`config.mk`:
```
export PLATFORM = ihp-sg13g2
export DESIGN_NAME = dac_update_sched
export DESIGN_NICKNAME = d
export VERILOG_FILES = /design/src/rtl/dac_sched_pkg.sv /design/src/rtl/dac_update_sched_rr_arb2.sv /design/src/rtl/dac_update_sched.sv
export SDC_FILE = /design/constraint.sdc
export NUM_CORES = 1
export LEC_CHECK = 0
export BUFFER_PORTS_ARGS = -buffer_cell sg13g2_buf_1
export CORE_MARGIN = 35
export CORE_UTILIZATION = 50
export CTS_BUF_LIST = sg13g2_buf_16
export DETAILED_ROUTE_END_ITERATION = 10
export PLACE_DENSITY = 0.83
export SYNTH_ARGS = -nofsm -noshare
export SYNTH_HDL_FRONTEND = slang
export SYNTH_SLANG_ARGS = --single-unit
```
`constraint.sdc`:
```
create_clock -name clk -period 1.25 [get_ports clk]
set_clock_uncertainty 0.1 [all_clocks]
set_input_delay 0.1875 -clock clk [delete_from_list [all_inputs] [get_ports clk]]
set_output_delay 0.1875 -clock clk [all_outputs]
set_load 0.05 [all_outputs]
```
`src/rtl/dac_sched_pkg.sv`:
```
// Shared types and constants for the DAC update scheduler.
// Optional statistics counters are enabled with DAC_SCHED_STATS_EN.
package dac_sched_pkg;

    localparam int NUM_CH = 4;
    localparam int CODE_W = 8;
    localparam int DATA_W = 32;

    localparam logic GRANT_HOST  = 1'b0;
    localparam logic GRANT_SWEEP = 1'b1;

    typedef enum logic [2:0] {
        IDLE,
        LATCH,
        START,
        WAIT,
        GAP
    } state_t;

    // Replace the byte lanes selected by mask, keep the rest.
    function automatic logic [DATA_W-1:0] merge_codes(
        input logic [DATA_W-1:0] old_word,
        input logic [NUM_CH-1:0] mask,
        input logic [DATA_W-1:0] code
    );
        logic [DATA_W-1:0] res;
        res = old_word;
        for (int i = 0; i < NUM_CH; i++) begin
            if (mask[i]) begin
                res[i*CODE_W +: CODE_W] = code[i*CODE_W +: CODE_W];
            end
        end
        return res;
    endfunction

endpackage

```
`src/rtl/dac_update_sched_rr_arb2.sv`:
```
// Two-way round-robin arbiter; the pointer (last grant) lives in the parent.
// Bit 0 is the host, bit 1 the sweep engine.
module rr_arb2
    import dac_sched_pkg::*;
(
    input  logic [1:0] i_req,
    input  logic       i_last_grant,
    output logic [1:0] o_gnt
);

    always_comb begin
        o_gnt = 2'b00;
        if (i_req == 2'b11) begin
            o_gnt = (i_last_grant == GRANT_SWEEP) ? 2'b01 : 2'b10;
        end else begin
            o_gnt = i_req;
        end
    end

endmodule

```
`src/rtl/dac_update_sched.sv`:
```
// Arbitrates host/sweep DAC code updates and paces the serial loader.
// Define DAC_SCHED_STATS_EN to add the upd_cnt/coll_cnt counters.
module dac_update_sched
    import dac_sched_pkg::*;
#(
    parameter int               LOAD_CYCLES = 72,
    parameter int               MIN_GAP     = 4,
    parameter logic [CODE_W-1:0] RESET_CODE = 8'h80
) (
    input  logic              clk,
    input  logic              rst,
    input  logic              h_req,
    input  logic [NUM_CH-1:0] h_mask,
    input  logic [DATA_W-1:0] h_code,
    output logic              h_ack,
    input  logic              s_req,
    input  logic [NUM_CH-1:0] s_mask,
    input  logic [DATA_W-1:0] s_code,
    output logic              s_ack,
    output logic [DATA_W-1:0] dac_data,
    output logic              dac_cs,
    output logic              busy,
    output logic              last_grant
`ifdef DAC_SCHED_STATS_EN
    ,
    output logic [15:0]       upd_cnt,
    output logic [15:0]       coll_cnt
`endif
);

    localparam logic [7:0] WAIT_INIT = 8'(LOAD_CYCLES - 1);
    localparam logic [7:0] GAP_INIT  = (MIN_GAP == 0) ? 8'd0 : 8'(MIN_GAP - 1);

    if (LOAD_CYCLES < 1 || LOAD_CYCLES > 255) begin : g_chk_load
        $error("LOAD_CYCLES must be in 1..255");
    end
    if (MIN_GAP < 0 || MIN_GAP > 255) begin : g_chk_gap
        $error("MIN_GAP must be in 0..255");
    end

    state_t              r_state;
    state_t              w_state_nxt;
    logic [7:0]          r_cnt;
    logic [7:0]          w_cnt_nxt;
    logic                r_gnt;
    logic                r_last_grant;
    logic [DATA_W-1:0]   r_shadow;
    logic [1:0]          w_req;
    logic [1:0]          w_gnt;
    logic [NUM_CH-1:0]   w_mask;
    logic [DATA_W-1:0]   w_code;

    assign w_req  = {s_req, h_req};
    assign w_mask = (r_gnt == GRANT_SWEEP) ? s_mask : h_mask;
    assign w_code = (r_gnt == GRANT_SWEEP) ? s_code : h_code;

    rr_arb2 u_arb (
        .i_req        (w_req),
        .i_last_grant (r_last_grant),
        .o_gnt        (w_gnt)
    );

    always_ff @(posedge clk) begin
        if (rst) begin
            r_state <= IDLE;
            r_cnt   <= '0;
        end else begin
            r_state <= w_state_nxt;
            r_cnt   <= w_cnt_nxt;
        end
    end

    always_comb begin
        w_state_nxt = r_state;
        w_cnt_nxt   = r_cnt;
        unique case (r_state)
            IDLE: begin
                if (|w_req) begin
                    w_state_nxt = LATCH;
                end
            end
            LATCH: begin
                w_state_nxt = (w_mask == '0) ? IDLE : START;
            end
            START: begin
                w_cnt_nxt   = WAIT_INIT;
                w_state_nxt = WAIT;
            end
            WAIT: begin
                if (r_cnt == 8'd0) begin
                    if (MIN_GAP == 0) begin
                        w_state_nxt = IDLE;
                    end else begin
                        w_cnt_nxt   = GAP_INIT;
                        w_state_nxt = GAP;
                    end
                end else begin
                    w_cnt_nxt = r_cnt - 8'd1;
                end
            end
            GAP: begin
                if (r_cnt == 8'd0) begin
                    w_state_nxt = IDLE;
                end else begin
                    w_cnt_nxt = r_cnt - 8'd1;
                end
            end
            default: begin
                w_state_nxt = IDLE;
            end
        endcase
    end

    // Shadow only moves on the LATCH edge, so it is stable for the whole load.
    always_ff @(posedge clk) begin
        if (rst) begin
            r_gnt        <= GRANT_HOST;
            r_last_grant <= GRANT_SWEEP;
            r_shadow     <= {NUM_CH{RESET_CODE}};
        end else begin
            if (r_state == IDLE && (|w_req)) begin
                r_gnt <= (w_gnt == 2'b10);
            end
            if (r_state == LATCH) begin
                r_last_grant <= r_gnt;
                r_shadow     <= merge_codes(r_shadow, w_mask, w_code);
            end
        end
    end

`ifdef DAC_SCHED_STATS_EN
    logic [15:0] r_upd_cnt;
    logic [15:0] r_coll_cnt;

    always_ff @(posedge clk) begin
        if (rst) begin
            r_upd_cnt  <= '0;
            r_coll_cnt <= '0;
        end else begin
            if (r_state == START) begin
                r_upd_cnt <= r_upd_cnt + 16'd1;
            end
            if (r_state == IDLE && h_req && s_req) begin
                r_coll_cnt <= r_coll_cnt + 16'd1;
            end
        end
    end

    assign upd_cnt  = r_upd_cnt;
    assign coll_cnt = r_coll_cnt;
`endif

    assign h_ack      = (r_state == LATCH) && (r_gnt == GRANT_HOST);
    assign s_ack      = (r_state == LATCH) && (r_gnt == GRANT_SWEEP);
    assign dac_cs     = (r_state == START);
    assign busy       = (r_state != IDLE);
    assign dac_data   = r_shadow;
    assign last_grant = r_last_grant;

endmodule

```
`ihp-sg13g2_excerpts/config.mk`:
```
# Some lines of ihp-sg13g2/config.mk
# The design's config.mk overrides what is set with ?=.
export DONT_USE_CELLS += \
sg13g2_lgcp_1 \
sg13g2_sighold \
sg13g2_slgcp_1 \
sg13g2_dfrbp_2
export IO_PLACER_V ?= Metal2
export IO_PLACER_H ?= Metal3
export MIN_ROUTING_LAYER    ?= Metal2
export MAX_ROUTING_LAYER    ?= Metal5
```
`ihp-sg13g2_excerpts/tech.lef`:
```
# Some lines of ihp-sg13g2/lef/sg13g2_tech.lef
LAYER Metal2
  TYPE ROUTING ;
  DIRECTION VERTICAL ;
  PITCH 0.48 ;
  WIDTH 0.20 ;
END Metal2
LAYER Metal3
  TYPE ROUTING ;
  DIRECTION HORIZONTAL ;
  PITCH 0.42 ;
  WIDTH 0.20 ;
END Metal3
LAYER Metal4
  TYPE ROUTING ;
  DIRECTION VERTICAL ;
  PITCH 0.48 ;
  WIDTH 0.20 ;
END Metal4
LAYER Metal5
  TYPE ROUTING ;
  DIRECTION HORIZONTAL ;
  PITCH 0.42 ;
  WIDTH 0.20 ;
END Metal5
# Some lines of ihp-sg13g2/lef/sg13g2_stdcell.lef
SITE CoreSite
  CLASS CORE ;
  SIZE 0.48 BY 3.78 ;
END CoreSite
```
`ihp-sg13g2_excerpts/setRC.tcl`:
```
# Some lines of ihp-sg13g2/setRC.tcl
# kohm/um and pF/um, for estimates until the routed wires are extracted.
set_layer_rc -layer Metal2 -resistance 2.53519E-03 -capacitance 1.69121E-04
set_layer_rc -layer Metal3 -resistance 1.54329E-03 -capacitance 1.82832E-04
set_layer_rc -layer Metal4 -resistance 6.31424E-04 -capacitance 1.66454E-04
set_layer_rc -layer Metal5 -resistance 6.84051E-04 -capacitance 8.57431E-05
set_wire_rc -signal -resistance 2.07259E-03 -capacitance 1.73072E-04
set_wire_rc -clock -resistance 2.48603E-03 -capacitance 1.44812E-04
```
`ihp-sg13g2_excerpts/cells.lib`:
```
/* An excerpt, not the whole library; the values are those that the flow read. Cells: for some kinds
   of gate, the type with the most instances after synthesis. Some cells of the worst setup path
   after layout are included. Delay tables are given for some arcs of that path. Further tables are
   examples, with their first few index points only. Other cells, attributes and tables are omitted.
   */
/* ihp-sg13g2/lib/sg13g2_stdcell_typ_1p20V_25C.lib */
library (sg13g2_stdcell_typ_1p20V_25C) {
  delay_model : table_lookup;
  capacitive_load_unit (1,pf);
  leakage_power_unit : "1pW";
  time_unit : "1ns";
  voltage_unit : "1V";
  nom_temperature : 25;
  nom_voltage : 1.2;
  operating_conditions (sg13g2_stdcell_typ_1p20V_25C) {
    process : 1;
    temperature : 25;
    voltage : 1.2;
  }
  lu_table_template (TIMING_DELAY_7x7ds1) {
    variable_1 : input_net_transition;
    variable_2 : total_output_net_capacitance;
  }
  power_lut_template (passive_POWER_7x1ds1) {
    variable_1 : input_transition_time;
  }
  cell (sg13g2_a21oi_1) {
    area : 9.072;
    cell_leakage_power : 114.477;
    pin (Y) {
      direction : "output";
      function : "!((A1*A2)+B1)";
    }
    pin (A1) {
      direction : "input";
      capacitance : 0.00301392;
    }
    pin (A2) {
      direction : "input";
      capacitance : 0.00304949;
    }
    pin (B1) {
      direction : "input";
      capacitance : 0.00287829;
    }
  }
  cell (sg13g2_and2_1) {
    area : 9.072;
    cell_leakage_power : 137.61;
    pin (X) {
      direction : "output";
      function : "(A*B)";
    }
    pin (A) {
      direction : "input";
      capacitance : 0.00254256;
    }
    pin (B) {
      direction : "input";
      capacitance : 0.00253612;
    }
  }
  cell (sg13g2_dfrbpq_1) {
    area : 48.9888;
    cell_leakage_power : 510.516;
    pin (Q) {
      direction : "output";
      function : "IQ";
      timing () {
        related_pin : "CLK";
        timing_sense : non_unate;
        timing_type : rising_edge;
        cell_fall (TIMING_DELAY_7x7ds1) {
          index_1 ("0.0186, 0.0966, 0.174, 0.3294, 0.6408, 1.263, 2.5074");
          index_2 ("0.001, 0.0234, 0.039, 0.0648, 0.108, 0.18, 0.3");
          values ( \
            "0.154285, 0.209118, 0.243731, 0.300859, 0.396453, 0.555453, 0.820278", \
            "0.191894, 0.246853, 0.281603, 0.338701, 0.434144, 0.593605, 0.857955", \
            "0.217177, 0.272107, 0.306819, 0.363899, 0.459339, 0.618299, 0.883161", \
            "0.253708, 0.308658, 0.343414, 0.400468, 0.495945, 0.654813, 0.919667", \
            "0.304544, 0.359502, 0.394272, 0.451322, 0.546755, 0.705678, 0.97054", \
            "0.373717, 0.428682, 0.463415, 0.520528, 0.615938, 0.774976, 1.03977", \
            "0.460282, 0.51517, 0.549932, 0.607023, 0.702482, 0.861511, 1.12629" \
          );
        }
      }
    }
    pin (CLK) {
      direction : "input";
      capacitance : 0.00276968;
      internal_power () {
        rise_power (passive_POWER_7x1ds1) {
          index_1 ("0.0186, 0.0966, 0.174");
          values ( \
            "0.0110468, 0.0106605, 0.0106869" \
          );
        }
      }
    }
    pin (D) {
      direction : "input";
      capacitance : 0.00141962;
    }
    pin (RESET_B) {
      direction : "input";
      capacitance : 0.00508666;
    }
    ff (IQ,IQN) {
      clear : "RESET_B'";
      clocked_on : "CLK";
      next_state : "D";
    }
  }
  cell (sg13g2_mux2_1) {
    area : 18.144;
    cell_leakage_power : 246.339;
    pin (X) {
      direction : "output";
      function : "(!S*A0)+(S*A1)";
    }
    pin (A0) {
      direction : "input";
      capacitance : 0.00278055;
    }
    pin (A1) {
      direction : "input";
      capacitance : 0.00288461;
    }
    pin (S) {
      direction : "input";
      capacitance : 0.00505031;
    }
  }
  cell (sg13g2_nand2_2) {
    area : 10.8864;
    pin (Y) {
      direction : "output";
      function : "!(A*B)";
      timing () {
        related_pin : "B";
        timing_sense : negative_unate;
        timing_type : combinational;
        cell_fall (TIMING_DELAY_7x7ds1) {
          index_1 ("0.0186, 0.0966, 0.174, 0.3294, 0.6408, 1.263, 2.5074");
          index_2 ("0.001, 0.0468, 0.078, 0.1296, 0.216, 0.36, 0.6");
          values ( \
            "0.0335398, 0.133185, 0.199677, 0.309473, 0.493418, 0.799786, 1.31017", \
            "0.0573555, 0.170153, 0.237361, 0.347459, 0.53152, 0.838136, 1.34871", \
            "0.0707263, 0.201703, 0.271956, 0.383336, 0.567648, 0.874229, 1.38559", \
            "0.0874377, 0.253501, 0.332187, 0.450887, 0.638709, 0.946017, 1.45676", \
            "0.109149, 0.33448, 0.431088, 0.567201, 0.771483, 1.08904, 1.60204", \
            "0.141235, 0.454795, 0.580609, 0.752435, 0.993675, 1.34648, 1.8855", \
            "0.190172, 0.620193, 0.797667, 1.02807, 1.33693, 1.76615, 2.37824" \
          );
        }
      }
    }
    pin (A) {
      direction : "input";
      capacitance : 0.00559162;
    }
    pin (B) {
      direction : "input";
      capacitance : 0.00571313;
    }
  }
  cell (sg13g2_nor2_1) {
    area : 7.2576;
    cell_leakage_power : 82.9235;
    pin (Y) {
      direction : "output";
      function : "!(A+B)";
    }
    pin (A) {
      direction : "input";
      capacitance : 0.00304068;
    }
    pin (B) {
      direction : "input";
      capacitance : 0.00291906;
    }
  }
}
```
# After elaboration in Yosys (flattened, before gate mapping)
# Index checks and enable logic that the tools add are counted.
word_totals:
  input_bits: 76
  regBits: 45
  elab_cells: 47
  out_inout_bits: 37
classes:
  n_bitwise: 1
  n_eq_ne: 10
  n_addsub: 1
  reduce_logical: 15
  muxes: 12
ops:
  columns: ["operator", "n"]
  rows:
  - ["$mux W32", 1]
  - ["$pmux W8 S3", 1]
  - ["$mux W8", 2]
  - ["$pmux W3 S5", 1]
  - ["$reduce_and A2 Y1", 5]
  - ["$mux W3", 3]
  - ["$logic_not A8 Y1", 1]
  - ["$ne A2 B2 Y1 const B", 4]
  - ["$sub A8 B1 Y8 const B", 1]
  - ["$eq A3 B2 Y1 const B", 2]
  - ["$mux W2", 3]
  - ["$reduce_bool A3 Y1", 2]
  - ["$eq A2 B2 Y1 const B", 2]
  - ["$logic_not A4 Y1", 1]
  - ["$mux W4", 1]
  - ["$eq A3 B1 Y1 const B", 1]
  - ["$eq A3 B3 Y1 const B", 1]
  - ["$logic_and A1 B1 Y1", 3]
  - ["$logic_not A3 Y1", 1]
  - ["$reduce_and A3 Y1", 1]
  - ["$reduce_or A2 Y1", 1]
  - ["$not A1 Y1", 1]

# Depth between registers and ports, before layout
logic_depth:
  depth_word: 4
  mapped_depth: 8
  depth_no_buf: 5

# By module
# Synthesis repeated with hierarchy kept, for this count alone.
unflattened:
  hier_cells: 284
  hier_area_um2: 4653.9
by_module_without_submodules:
  columns: ["module", "instances", "area_each_um2", "seq_area_each_um2", "cells_per_inst"]
  rows:
  - ["dac_update_sched", 1, 4621.2, 2204.5, 280]
  - ["rr_arb2", 1, 32.7, 0.0, 4]

# Worst setup path after synthesis
# No wires, ideal clock.
synth_timing:
  path_type: "reg2reg"
  start: "register r_gnt"
  end: "register r_last_grant, in the netlist last_grant"
  setup_ns: 0.120
  n_path_buf: 2
  required_ns: 1.030
  path_stages_with_launch: 6
  path_slack_ns: 0.056
  arrival_ns: 0.973
  synth_period_minus_slack_ns: 1.194
  cell_sequence: "dfrbpq_1 buf_8 inv_1 buf_1 nor2_1 nand2b_1"
synth_rtl:
  columns: ["element", "line_no", "rtl"]
  rows:
  - ["start, declared", "dac_update_sched.sv:45", "logic r_gnt;"]
  - ["start signal, assigned", "dac_update_sched.sv:122", "r_gnt <= (w_gnt == 2'b10);"]
  - ["end signal, assigned", "dac_update_sched.sv:125", "r_last_grant <= r_gnt;"]
  - ["end, declared", "dac_update_sched.sv:46", "logic r_last_grant;"]

# Final worst setup path
layout_timing:
  start: "register r_state[2]"
  end: "output h_ack"
layout_via:
  elab_chain_len: 2
layout_lines:
  columns: ["element", "line_no", "rtl"]
  rows:
  - ["start, declared", "dac_update_sched.sv:41", "state_t r_state;"]
  - ["start signal, assigned", "dac_update_sched.sv:68", "r_state <= w_state_nxt;"]
  - ["$eq A3 B1 Y1", "dac_update_sched.sv:153", "assign h_ack = (r_state == LATCH) && (r_gnt == GRANT_HOST);"]
  - ["$logic_and A1 B1 Y1", "dac_update_sched.sv:153", null]
  - ["end, declared", "dac_update_sched.sv:15", "output logic h_ack,"]
# No other way between the ends.

# Use of the excerpt's cells after synthesis
synth_cell_usage:
  columns: ["cell", "n", "total_area_um2"]
  rows:
  - ["nor2_1", 58, 420.9]
  - ["a21oi_1", 53, 480.8]
  - ["dfrbpq_1", 45, 2204.5]
  - ["and2_1", 25, 226.8]
  - ["mux2_1", 20, 362.9]
  - ["other types (23)", 98, 967.0]
  - ["total", 299, 4662.9]

# Slew, load and delay along the final worst setup path
# Extracted parasitics: loads include the wires, and delays are computed at the effective capacitance, not at the whole load.
layout_path_start:
  path_type: "reg2out"
  launch_clock_arrival_ns: 0.1597
layout_path_arcs:
  columns: ["cell", "arc", "edge_in_out", "input_wire_delay_ns", "input_slew_ns", "load_cap_pF", "cell_delay_ns", "out_arrival_ns"]
  rows:
  - ["dfrbpq_1", "CLK to Q", "rise to fall", 0.0000, 0.0221, 0.0240, 0.2120, 0.3716]
  - ["nor2_2", "B to Y", "fall to rise", 0.0002, 0.0793, 0.0250, 0.1303, 0.5021]
  - ["nand2_2", "B to Y", "rise to fall", 0.0003, 0.1213, 0.0102, 0.0853, 0.5877]
  - ["buf_2", "A to X", "fall to fall", 0.0001, 0.0557, 0.0201, 0.1042, 0.6919]
  - ["nor2_1", "B to Y", "fall to rise", 0.0001, 0.0433, 0.0095, 0.0946, 0.7867]
  - ["buf_8", "A to X", "rise to rise", 0.0001, 0.1003, 0.0606, 0.1178, 0.9045]
layout_path_end:
  arrival_ns: 0.9063
  required_ns: 0.9625
  path_slack_ns: 0.0562

==> impl_results.md <==
* Max-fanout violation count at 0
* Initial antenna violation count at 0
* Seq/Total Area, Yosys at between 40% and 50%
* Fin crit share at between 90% and 100%
* CTS buffer count at 9
* Synth unique cells at 28
* Synthesized area per cell at ~16 sq um
* Num rows at 24
* CP arrival at just over 0.9 ns
* Metal4 usage at 0%
* Via count at 2506
* CTS Hold Bufs at 0
* Worst IR drop on VDD at between 10 and 15 mV
* Wire per inst at 26.1 microns
* Leading cell type in the layout, fill and taps excluded: buf_1
* Post-route DRC violation count at 0
* Final #Nets at 562
* Switching share of total power at roughly a quarter
* Layout cell share with drive strength beyond 1 at just under 7%
* Antenna viol nets, final at 0
* Total power at roughly 4.6 mW
* CP peak stage delay at between 0.2 and 0.25 ns
* Status: finished clean
* Final Hold Slack at roughly 0.16 ns
* Final hold vios at 0
* Initial Util at between 50% and 60%
* Clock sink count at 45
* GPL Wtd Cong at 0.586
* Crit Path Class: reg2out
* Top Usage Layer GRT: Metal2
* Crit path max-delay family: simple AND/OR/NAND/NOR gates
* Worst-path cell chain: nor2_2, nand2_2, buf_2, nor2_1, buf_8
* Post-Syn Area at between 4000 and 5000 sq um
* Antenna cells at 0
* Worst slew pin tran at 0.273 ns
* Detailed Place HPWL at 10900 microns
* # setup viols final at 0
* Metal2 GRT Util at 14.9%
* Leakage at between 150 and 200 nW
* Total gr overflow at 0
* Tot GR Track Use at approximately 5.9%
* TritonCTS clock tree: done
* Min cycle time layout at roughly 1.2 ns
* Vias in the first global route at around 2500
* Clock share of power at about a third
* Required time of the critical path at approximately 0.96 ns
* Area of the core at ~8800 sq um
* FILL cells at ~420
* Vias/cell at between 5 and 6
* Internal power at about 3.5 mW
* RSZ-0062 raised after global routing: true
* Clock Latency Late Sink at between 0.15 and 0.2 ns
* Max_cap viols at 0
* Post-Route WL at approximately 13000 microns
* Max-slew violation count at 0
* Max-slew headroom at slightly below 90%
* Die H at between 150 and 200 microns
* Die area at roughly 28000 sq um
* CP max FO at 6
* Startpoint Class: flop
* Flop pwr share at 47.1%
* Pre-antenna DRT Iters at 4
* Comb power frac at between 20% and 30%
* Tap Cells at 0
* HP Class: in2reg
* Psw at about 1.1 mW
* H-tree Lvls at 3
* Iteration-0 DRC Markers at ~120
* Largest net degree at the start of global routing at 9
* First-pass GRT wire length at around 18000 microns
* Longest Clk Path Bufs at 2
* I/O pins at roughly 110
* Worst path buffer plus inverter count at 2
* Yosys warns at 1
* Max frequency at between 0.8 and 0.9 GHz
* Root Driver: buf_16
* GR Util Metal3 at 9.40%
* Commonest cells after routing, fill and taps aside: buf_1, nor2_1, a21oi_1, tiehi, dfrbpq_1
* #FFs+latches synth at 45
* Power density cells at a little over 700 nW/um^2
* IO Port Bufs at 112
* P&R area growth vs syn at 37.2%
* Worst-path clk slew at roughly 0.020 ns
* Post-Synthesis Cells at 299
* Slowest-stage cell, CP: dfrbpq_1
* Endpoint type of the worst setup path: output port
* Die width at ~170 microns
==> layout make-up <==
type                            count  area, sq um  area share (%)
Timing Repair Buffer              153         1210            18.9
Inverter                            4         21.8           0.340
Clock inverter                      3         16.3           0.255
Multi-Input combinational cell    228         2210            34.5
Sequential cell                    45         2210            34.5
Tie cell                           45          327            5.11
Clock buffer                        9          408            6.38
==> power by group through the flow <==
stage,combinational (mW),clock [mW],sequential (mW)
3_5_place_dp,0.908,0,2.18
6_report,0.946,1.50,2.17
3_3_place_gp,0.889,0,2.18
4_1_cts,0.917,1.51,2.17
5_1_grt,1.03,1.57,2.19
2_1_floorplan,0.540,0,2.29
==> synthesized netlist by cell type <==
cell | count | share of area [%]
nand3b_1 | 2 | 0.54
nor4_2 | 2 | 0.93
a221oi_1 | 1 | 0.31
nor3_1 | 6 | 1.2
a21o_1 | 2 | 0.54
a22oi_1 | 2 | 0.47
nor2b_1 | 11 | 2.1
a21oi_1 | 53 | 10
nand2_1 | 10 | 1.6
dfrbpq_1 | 45 | 47
a21oi_2 | 1 | 0.31
nor2_1 | 58 | 9.0
and3_1 | 1 | 0.27
nor3_2 | 1 | 0.35
inv_1 | 4 | 0.47
nor2_2 | 2 | 0.47
and2_1 | 25 | 4.9
buf_8 | 3 | 1.5
buf_1 | 11 | 1.7
o21ai_1 | 14 | 2.7
mux2_1 | 20 | 7.8
or3_1 | 1 | 0.27
nand3_1 | 6 | 1.2
or2_1 | 4 | 0.78
nand2b_1 | 6 | 1.2
buf_2 | 4 | 0.78
tiehi | 1 | 0.16
buf_4 | 3 | 0.93
==> what timing repair did <==
item / CTS / global route
cloned: 0 / 0
pin swaps: 0 / 4
gates resized for setup: 2 / 9
setup buffers: 0 / 5
endpoints found under the hold margin: 0 / 0
setup endpoints to repair: 2 / 15
==> per-layer routing <==
metal	wire length [microns]	vias to the layer above
Metal2	6900	1083
Metal3	5610	55
Metal4	178	2
Metal5	17	-
Metal1	-	1366
==> sequential cells by signal, indices dropped and copies added, names as in the netlist <==
register / cells
dac_data: 32
r_cnt: 8
r_state: 3
last_grant: 1
r_gnt: 1
==> logic make-up after synthesis <==
group / count (synthesis) / synth area share (%)
multiplexers: 20 / 7.78
AO/OA/AOI/OAI: 73 / 14.7
other: 1 / 0.156
flip-flops: 45 / 47.3
buffers and inverters: 25 / 5.41
AND/OR/NAND/NOR: 135 / 24.7
==> tightest hold or removal path: stages <==
cell,delay (ns)
buf_1,0.07
nand3_1,0.06
a21oi_1,0.07
==> stage by stage <==
| step | instances | setup TNS, ns | utilization (%) | instance area, sq um | setup slack, ns |
|---|---|---|---|---|---|
| finish | 487 | 0 | 73.1 | 6400 | 0.0562 |
| detailed placement | 470 | 0 | 67.5 | 5910 | 0.0449 |
| global route | 487 | -0.0727 | 73.1 | 6400 | -0.0266 |
| global placement | 470 | 0 | 67.5 | 5910 | 0.103 |
| floorplan | 343 | 0 | - | 4980 | 0.0562 |
| CTS | 482 | -0.00238 | 72.5 | 6340 | -0.00238 |
==> path summary, 6_finish.rpt <==
path	from	to	slack (ns)	cells past startpoint
hold / removal	s_req	r_gnt	0.16	3
setup reg to reg	r_state[0]	r_cnt[7]	0.06	6
setup / recovery	r_state[2]	h_ack	0.06	5
hold reg to reg	dac_data[12]	dac_data[12]	0.20	2
(Power assumes the default switching activity.)
